<file path="src/rtl/systolic_feeder.sv">
// Operand skew and control stage for an NxN FP8 systolic array.
// Feeds skewed A/B lanes, clear pulses per PE, and a done pulse when the tile has drained.
module systolic_feeder #(
  parameter int unsigned N  = 2,
  parameter int unsigned KW = 8
) (
  input  logic             i_clk,
  input  logic             i_rst,
  input  logic             i_start,
  input  logic [KW-1:0]    i_k_len,
  input  logic             i_in_valid,
  output logic             o_in_ready,
  input  logic [8*N-1:0]   i_in_a,
  input  logic [8*N-1:0]   i_in_b,
  output logic [8*N-1:0]   o_a_edge,
  output logic [8*N-1:0]   o_b_edge,
  output logic [N*N-1:0]   o_clear_pe,
  output logic             o_busy,
  output logic             o_done
);

  typedef enum logic [1:0] {StIdle, StFeed, StDrain} state_e;

  localparam int unsigned DW = $clog2(2 * N);
  localparam int unsigned MW = 2 * N - 1;
  localparam logic [DW-1:0] DrainLast = DW'(2 * N - 1);

  state_e          r_state;
  logic [KW-1:0]   r_k_len;
  logic [KW-1:0]   r_beats;
  logic [DW-1:0]   r_drain;
  logic            r_first;
  logic            r_in_ready;
  logic            r_busy;
  logic            r_done;
  logic [MW-1:0]   r_mark;

  logic            w_feed;
  logic            w_take;
  logic            w_last;
  logic            w_slot0;
  logic [8*N-1:0]  w_a_lane;
  logic [8*N-1:0]  w_b_lane;

  assign w_feed  = (r_state == StFeed);
  assign w_take  = w_feed && i_in_valid;
  // Compare against k_len-1 so a full-scale k_len never needs a wrapping counter.
  assign w_last  = w_take && (r_beats == (r_k_len - KW'(1)));
  assign w_slot0 = w_feed && r_first;
  assign w_a_lane = w_take ? i_in_a : '0;
  assign w_b_lane = w_take ? i_in_b : '0;

  always_ff @(posedge i_clk or posedge i_rst) begin
    if (i_rst) begin
      r_state    <= StIdle;
      r_k_len    <= '0;
      r_beats    <= '0;
      r_drain    <= '0;
      r_first    <= 1'b0;
      r_in_ready <= 1'b0;
      r_busy     <= 1'b0;
      r_done     <= 1'b0;
    end else begin
      r_done <= 1'b0;
      case (r_state)
        StIdle: begin
          if (i_start && (i_k_len != '0)) begin
            r_state    <= StFeed;
            r_k_len    <= i_k_len;
            r_beats    <= '0;
            r_first    <= 1'b1;
            r_in_ready <= 1'b1;
            r_busy     <= 1'b1;
          end
        end
        StFeed: begin
          r_first <= 1'b0;
          if (w_take) r_beats <= r_beats + KW'(1);
          if (w_last) begin
            r_state    <= StDrain;
            r_in_ready <= 1'b0;
            r_drain    <= '0;
          end
        end
        StDrain: begin
          if (r_drain == DrainLast) begin
            r_state <= StIdle;
            r_busy  <= 1'b0;
            r_done  <= 1'b1;
          end else begin
            r_drain <= r_drain + DW'(1);
          end
        end
        default: r_state <= StIdle;
      endcase
    end
  end

  // Slot-0 marker: r_mark[d] is high in the cycle after edge d of the tile.
  always_ff @(posedge i_clk or posedge i_rst) begin
    if (i_rst) begin
      r_mark <= '0;
    end else begin
      r_mark[0] <= w_slot0;
      for (int d = 1; d < MW; d++) r_mark[d] <= r_mark[d-1];
    end
  end

  for (genvar i = 0; i < N; i++) begin : g_clr_row
    for (genvar k = 0; k < N; k++) begin : g_clr_col
      assign o_clear_pe[i*N+k] = r_mark[i+k];
    end
  end

  for (genvar i = 0; i < N; i++) begin : g_lane
    logic [7:0] r_a_out;
    logic [7:0] r_b_out;
    if (i == 0) begin : g_direct
      always_ff @(posedge i_clk or posedge i_rst) begin
        if (i_rst) begin
          r_a_out <= '0;
          r_b_out <= '0;
        end else begin
          r_a_out <= w_a_lane[7:0];
          r_b_out <= w_b_lane[7:0];
        end
      end
    end else begin : g_skew
      logic [7:0] r_a_sr [i];
      logic [7:0] r_b_sr [i];
      always_ff @(posedge i_clk or posedge i_rst) begin
        if (i_rst) begin
          for (int j = 0; j < i; j++) begin
            r_a_sr[j] <= '0;
            r_b_sr[j] <= '0;
          end
          r_a_out <= '0;
          r_b_out <= '0;
        end else begin
          r_a_sr[0] <= w_a_lane[8*i +: 8];
          r_b_sr[0] <= w_b_lane[8*i +: 8];
          for (int j = 1; j < i; j++) begin
            r_a_sr[j] <= r_a_sr[j-1];
            r_b_sr[j] <= r_b_sr[j-1];
          end
          r_a_out <= r_a_sr[i-1];
          r_b_out <= r_b_sr[i-1];
        end
      end
    end
    assign o_a_edge[8*i +: 8] = r_a_out;
    assign o_b_edge[8*i +: 8] = r_b_out;
  end

  assign o_in_ready = r_in_ready;
  assign o_busy     = r_busy;
  assign o_done     = r_done;

endmodule
</file>
<file path="config.mk">
export PLATFORM = ihp-sg13g2
export DESIGN_NAME = systolic_feeder
export DESIGN_NICKNAME = d
export VERILOG_FILES = /design/src/rtl/systolic_feeder.sv
export SDC_FILE = /design/constraint.sdc
export NUM_CORES = 1
export LEC_CHECK = 0
export BUFFER_PORTS_ARGS = -buffer_cell sg13g2_buf_2
export CAP_MARGIN = 25
export CORE_UTILIZATION = 52
export DETAILED_ROUTE_END_ITERATION = 12
export GPL_ROUTABILITY_DRIVEN = 1
export PLACE_DENSITY = 0.81
export SYNTH_ARGS = -nofsm -noshare
export SYNTH_HDL_FRONTEND = slang
export SYNTH_SLANG_ARGS = --single-unit
</file>
<file path="constraint.sdc">
create_clock -name i_clk -period 2.2 [get_ports i_clk]
set_input_delay 0.22 -clock i_clk [delete_from_list [all_inputs] [get_ports i_clk]]
set_output_delay 0.22 -clock i_clk [all_outputs]
set_load 0.1 [all_outputs]
</file>
==> results of run 1 <==
[metal layers]
layer,GRT usage,routed length (µm),vias to the layer above
Metal1,-,-,1008
Metal2,0.1943,5226,730
Metal3,0.08861,3182,27
Metal4,0,96,0
Metal5,0,0,-
[power groups by stage]
stage                     combinational [W]  sequential (W)  clock (W)
final                              0.000318         0.00199   0.000889
after global routing               0.000345         0.00200   0.000961
after CTS                          0.000321         0.00199   0.000907
after detailed placement           0.000319         0.00201          0
after global placement             0.000311         0.00201          0
after floorplan                    0.000139         0.00210          0
[cell families (layout without fill, tap and decap cells)]
kind of cell              Yosys count  count (layout)  share of synthesized area
AOI/OAI and AO/OA                  13              13                    0.02548
xor gates and xnor gates           13              13                    0.03680
buffers and inverters              12             128                    0.01557
DFF                                75              75                     0.7166
muxes                              12              12                    0.04246
and+or+nand+nor                    91              91                     0.1631
[layout by cell type (no fill, tap or decap)]
cell / synthesis / routed
buf_2: 2 / 82
dfrbpq_1: 75 / 75
and2_1: 36 / 36
buf_1: 4 / 17
buf_8: 0 / 16
mux2_1: 12 / 12
inv_1: 6 / 11
nor2_1: 11 / 11
nand2_1: 11 / 11
xnor2_1: 9 / 9
o21ai_1: 8 / 8
nand3_1: 7 / 7
nor2b_1: 5 / 5
nor4_1: 4 / 4
xor2_1: 4 / 4
nand2b_1: 3 / 3
or2_1: 3 / 3
and4_1: 2 / 2
nor3_1: 2 / 2
a21oi_1: 2 / 2
a21o_1: 2 / 2
buf_4: 0 / 2
nor2_2: 1 / 1
and3_1: 1 / 1
or3_1: 1 / 1
or4_1: 1 / 1
a221oi_1: 1 / 1
nor4_2: 1 / 1
nand3b_1: 1 / 1
nand4_1: 1 / 1
[synthesized netlist by cell type, types with 3 or more instances]
library cell / count / area share
nand3_1: 7 / 0.012
nor2_1: 11 / 0.016
xor2_1: 4 / 0.011
o21ai_1: 8 / 0.014
nand2_1: 11 / 0.016
dfrbpq_1: 75 / 0.72
mux2_1: 12 / 0.042
nor2b_1: 5 / 0.0088
nor4_1: 4 / 0.0085
inv_1: 6 / 0.0064
xnor2_1: 9 / 0.025
or2_1: 3 / 0.0053
and2_1: 36 / 0.064
nand2b_1: 3 / 0.0053
buf_1: 4 / 0.0057
[area by class of cell]
type                    instances  area [µm²]
flip-flops and latches         75        3674
multi-input cells             129        1374
fillers                       412        2963
repair buffers                100       881.8
clock inverters                 5       27.22
inverters                       6       32.66
clock buffers                  17       391.9
[metrics by stage]
| stage | setup slack [ps] | total power, W |
|---|---|---|
| finish | 915.7 | 0.003198 |
| global route | 802.6 | 0.003302 |
| CTS | 920.1 | 0.003218 |
| detailed placement | 776.6 | 0.002327 |
| global placement | 809.9 | 0.002317 |
| floorplan | 467.7 | 0.002242 |
[worst max-delay path: stages, from the launching register on]
cell and delay, ps:
dfrbpq_1 230, nand2b_1 160, nor2_2 160, buf_1 190, buf_1 150, buf_1 160, and2_1 120
[flip-flops by register name, indices dropped and copies added (netlist names)]
signal,count
g_lane.r_b_out,16
r_first,1
r_beats,8
g_lane.g_skew.r_b_sr,8
r_mark,3
r_drain,2
r_k_len,8
r_state,2
o_busy,1
o_in_ready,1
g_lane.g_skew.r_a_sr,8
g_lane.r_a_out,16
o_done,1
[worst paths after layout]
| path | from | end | slack [ps] | cells past startpoint |
|---|---|---|---|---|
| max | r_state[0] | g_lane[1].g_skew.r_b_sr[4] | 920 | 6 |
| min | i_in_b[2] | g_lane[0].r_b_out[2] | 30 | 2 |
| max reg2reg | r_state[0] | g_lane[1].g_skew.r_b_sr[4] | 920 | 6 |
| min reg2reg | g_lane[1].g_skew.r_b_sr[7] | g_lane[1].r_b_out[7] | 190 | 0 |
| max in group asynchronous | i_rst | r_first | 1350 | 5 |
| min in group asynchronous | i_rst | g_lane[0].r_b_out[2] | 230 | 2 |
==> results by group, run 1 <==
Die
  • Core area: about 0.0093 mm²
  • Die width: between 100 and 150 µm
  • Top-Level Pins: just over 80
  • Tap cells: 0
  • Die area: 0.01804 mm²
  • Die height: roughly 130 µm
  • Initial Util: 0.5487
  • Row Count: 25

Global routing
  • Global-route wire length before repair: 12,840 µm
  • Number of global-route vias before repair: 1,808
  • Largest net degree at the start of global routing: 17
  • GRT Overall Usage: 0.06749
  • Congestion Overflow GR: 0
  • Initial antenna violation count: 0

Power and ir drop
  • Pwr per Cell Area: roughly 500 mW/mm²
  • Leak: between 200 and 250 nW
  • Sequential Power Share: 0.622
  • Sw Share: 0.1804
  • Peak supply drop: about 4.1 mV
  • Power Internal: roughly 0.0026 W
  • Clock power share: 0.278
  • Switching power: 0.0005769 W
  • Gate power share: 0.100

Clock tree
  • Resized cells post-CTS: 0
  • CTS buffer count: 17
  • Clock Tree Buf Depth: 2
  • Clock root buffer: buf_4
  • Clock latency on the worst-skew pair: about 330 ps
  • H-tree depth: 4
  • Clock Sinks: 75
  • Worst-path clk slew: 30 ps
  • Post-CTS Setup Repair Bufs: 0
  • CTS tree: done
  • CTS Hold Bufs: 0

Setup path
  • Critical path capture point type: flip-flop
  • Kind of critical path: reg -> reg
  • Crit-path max FO: 8
  • Worst EP arrival: 1500 ps
  • Startpoint Class: flip-flop
  • WP data required: about 2400 ps

Logic synthesis
  • Net count after synthesis: 260
  • Syn avg cell area: 23.74 µm²
  • Seq/Total Area, Yosys: 0.7166
  • Distinct cells, synth: 28
  • Most common flop cell mapped by yosys: dfrbpq_1
  • Syn. warnings: 1
  • #FFs+latches synth: 75
  • Synthesized area: between 0.005 and 0.006 mm²
  • Cells after synthesis: ~220

Cells and area
  • Final core area utilization: 0.6829
  • N_diodes: 0
  • Fraction of layout cells with a size suffix above 1: 0.3072
  • Final net count: between 300 and 400
  • Fin cells: ~330
  • Fin area: 0.006381 mm²
  • Layout area overhead: 24.45%

Timing
  • Post-route clock period utilization: 0.5838
  • Rel. slew slack: 0.8920
  • Setup_tns: 0 ps
  • Endpoints failing hold: 0
  • Crit path time final: between 1000 and 1500 ps
  • Final count of negative-setup-slack endpoints: 0
  • Pins over their fanout limit: 1
  • Fin Hold WS: about 33 ps
  • Slew @ Worst Pin: 270.9 ps
  • Unrepaired setup endpoints after global routing: no
  • Fin. max-slew vios: 0
  • Clock Skews: 4.900 ps
  • FMAX: approximately 0.78 GHz

Detailed routing
  • Residual DRC: 0
  • Vias per cell: roughly 5.3
  • First-pass detailed-route iteration total: 4
  • DR WL/cell: roughly 26 µm
  • Initial drt markers: roughly 130
  • Detailed Route WL: 8505 µm
  • Via count: between 1,500 and 2,000
  • Routed Antenna Nets: 0

Placement
  • HPWL after DPL: ~6600 µm
  • Placed cells: a little over 300
  • Final Wtd Congestion: around 0.47
  • Area after DPL: between 0.005 and 0.006 mm²
  • Port-buffer cells: just over 80

Status
  • Failing checks: max-fanout violations
  • Status: finished, violations left

Flow run
  • Max-cap viol count: 0

Min path
  • Min-delay worst type: in -> reg
Note: power is estimated with default switching activity, not from simulation.
==> inputs of run 2 (changes only) <==
- ABC_AREA: not set -> 1
- CORE_UTILIZATION: 52 -> 47
- PLACE_DENSITY: 0.81 -> 0.78
- clock period: 2.2 -> 1.1 ns (I/O delays scaled with it)
==> results by group, run 2 <==
Logic synthesis
  • #FFs+latches synth: 75
  • Syn avg cell area: between 20 and 25 µm²
  • Synth top area share: 0.7145
  • Net count after synthesis: just under 300
  • Distinct cells, synth: 23
  • Syn. warnings: 1
  • Commonest cells in the netlist: dfrbpq_1 (75), nand2_1 (42), nor2b_1 (35)
  • Cell accounting for the most synthesized area: dfrbpq_1
  • Synth top area cells: dfrbpq_1 (71%), nor2b_1 (6.2%), nand2_1 (5.9%)
  • Synthesized area: ~0.0051 mm²
  • Most common flop cell mapped by yosys: dfrbpq_1
  • Cells after synthesis: 252
  • Most used standard cell by instance count after synthesis: dfrbpq_1
  • Seq/Total Area, Yosys: 0.7145

Clock tree
  • Worst-path clk slew: roughly 30 ps
  • Clock root buffer: buf_4
  • H-tree depth: 4
  • CTS tree: done
  • Clock latency on the worst-skew pair: between 300 and 400 ps
  • Clock Sinks: 75
  • CTS buffer count: 17
  • Clock Tree Buf Depth: 2

Timing
  • Setup_tns: -227.1 ps
  • Final count of negative-setup-slack endpoints: 6
  • Unrepaired setup endpoints after global routing: yes
  • Post-route clock period utilization: 1.048
  • Setup WS post-layout: -52.55 ps
  • Clock Skews: around 3.3 ps
  • FMAX: ~0.87 GHz
  • Endpoints failing hold: 0
  • Crit path time final: around 1200 ps
  • Pins over their fanout limit: 1
  • Slew @ Worst Pin: between 200 and 250 ps
  • Fin. max-slew vios: 0
  • Rel. slew slack: 0.9071

Detailed routing
  • DR WL/cell: ~25 µm
  • First-pass detailed-route iteration total: 4
  • Via count: about 2,400
  • Detailed Route WL: between 10,000 and 15,000 µm
  • Routed Antenna Nets: 0
  • Vias per cell: between 5 and 6
  • Initial drt markers: approximately 150
  • Residual DRC: 0

Power and ir drop
  • Clock power share: 0.203
  • Leak: between 200 and 300 nW
  • Power Internal: roughly 0.0064 W
  • Sw Share: 0.2850
  • Gate power share: 0.267
  • Sequential Power Share: 0.530
  • Peak supply drop: around 13 mV
  • Pwr per Cell Area: 1211 mW/mm²
  • Switching power: about 0.0026 W

Setup path
  • Slowest-stage cell, CP: dfrbpq_2
  • Crit-path cells: nor2_2 -> buf_1 -> nand4_1 -> nand2_1 -> buf_1 -> nand2_2 -> nand2_2 -> nand2_2 -> nand2_2 -> nor2b_2 -> nand2_2 -> nand2_2 -> nand2_2
  • Startpoint Class: flip-flop
  • Crit-path max FO: 4
  • Most common cell on crit path: nand2_2
  • Reg-to-reg startpoint: r_k_len[0]
  • WP data required: around 1300 ps
  • Worst EP arrival: about 1400 ps
  • CP peak stage delay: ~200 ps
  • Critical path capture point type: flip-flop
  • Crit. Startpoint: r_k_len[0]
  • WP buf/inv: 2
  • Kind of critical path: reg -> reg
  • Crit-path leading delay family: simple AND/OR/NAND/NOR gates

Die
  • Row Count: 27
  • Die area: roughly 0.019 mm²
  • Initial Util: 0.4837
  • Die width: between 100 and 150 µm
  • Core area: between 0.01 and 0.015 mm²
  • Die height: roughly 140 µm
  • Top-Level Pins: 83
  • Tap cells: 0

Cells and area
  • Most common cell after layout, fill and taps aside: buf_2
  • Final net count: between 400 and 500
  • Fin area: between 0.007 and 0.008 mm²
  • Fraction of layout cells with a size suffix above 1: 0.3212
  • N_diodes: 0
  • Commonest cells after routing, fill and taps aside: buf_2 (93), dfrbpq_1 (70), dlygate4sd3_1 (40)
  • Layout area overhead: 44.04%
  • Fin cells: about 440
  • Largest registers: g_lane.r_a_out x16, g_lane.r_b_out x16

Placement
  • Area after DPL: between 0.006 and 0.007 mm²
  • HPWL after DPL: 6632 µm
  • Final Wtd Congestion: 0.4811
  • Placed cells: about 360
  • Port-buffer cells: 82

Global routing
  • Congestion Overflow GR: 0
  • Global-route wire length before repair: between 15,000 and 20,000 µm
  • Largest net degree at the start of global routing: 17
  • Number of global-route vias before repair: about 2,200
  • GRT Overall Usage: 0.07482
  • Initial antenna violation count: 0

Status
  • Status: finished, violations left
  • Failing checks: max-fanout violations, negative setup slack

Flow run
  • Max-cap viol count: 0

Min path
  • Min-delay worst type: in -> async
[run 2: cell types whose count changed after synthesis, moves of 4 or more]
| cell | delta |
|---|---|
| and2_1 | -34 |
| o21ai_1 | +8 |
| mux2_1 | -12 |
| nand2_1 | +31 |
| nand4_1 | +4 |
| nor2b_1 | +30 |
| inv_1 | +23 |
| a21oi_1 | +5 |
[run 2: repair_timing]
item                       4_1_cts  5_1_grt
pin swaps                        9       13
hold buffers                    40        0
setup buffers                    8       10
resized for setup                5       24
setup endpoints to repair        5       17
hold endpoints to repair        40        0
[run 2: final cells by class]
| class | count | area, µm² |
|---|---|---|
| flip-flops and latches | 75 | 3683 |
| fillers | 442 | 3224 |
| repair buffers | 171 | 1805 |
| multi-input cells | 142 | 1330 |
| clock buffers | 17 | 391.9 |
| inverters | 29 | 168.7 |
| clock inverters | 5 | 27.22 |
[run 2: routing by layer]
layer / GRT usage / part of all wire / vias up / wire [µm]
Metal3: 0.1001 / 0.37 / 72 / 4066
Metal5: 0 / 0.0016 / - / 18
Metal4: 0.002635 / 0.040 / 3 / 434
Metal1: - / - / 1226 / -
Metal2: 0.2110 / 0.59 / 1065 / 6416
[run 2: logic make-up after synthesis]
family,share of synthesized area
buffers and inverters,0.03952
flip-flops,0.7145
AO/OA/AOI/OAI,0.04516
AND/OR/NAND/NOR,0.1810
XOR/XNOR,0.01976
[run 2: path summary, 6_finish.rpt]
check / end / slack, ps / depth (start not counted)
max in group asynchronous: g_lane[0].r_b_out[2] / 630 / 4
hold reg to reg: g_lane[1].r_b_out[6] / 190 / 0
setup reg to reg: r_state[0] / -50 / 13
hold / removal: r_beats[6] / 50 / 2
setup / recovery: r_state[0] / -50 / 13
min in group i_clk: r_beats[0] / 90 / 4
[run 2: power by group through the flow]
stage	clock network [W]	logic [W]	registers [W]
2_1_floorplan	0	0.000829	0.00546
3_3_place_gp	0	0.00201	0.00474
3_5_place_dp	0	0.00206	0.00476
4_1_cts	0.00184	0.00223	0.00473
5_1_grt	0.00197	0.00257	0.00480
6_report	0.00182	0.00239	0.00475
[run 2: metrics by stage]
stage / hold WS (ps) / power [W] / utilization / setup WS (ps)
detailed placement: 184.2 / 0.006820 / 0.5748 / -98.39
CTS: 32.75 / 0.008807 / 0.6829 / -49.84
floorplan: 183.6 / 0.006288 / - / 41.95
finish: 50.99 / 0.008970 / 0.6967 / -52.55
global placement: 183.9 / 0.006744 / 0.5748 / -2.955
global route: 42.75 / 0.009351 / 0.6967 / -172.7
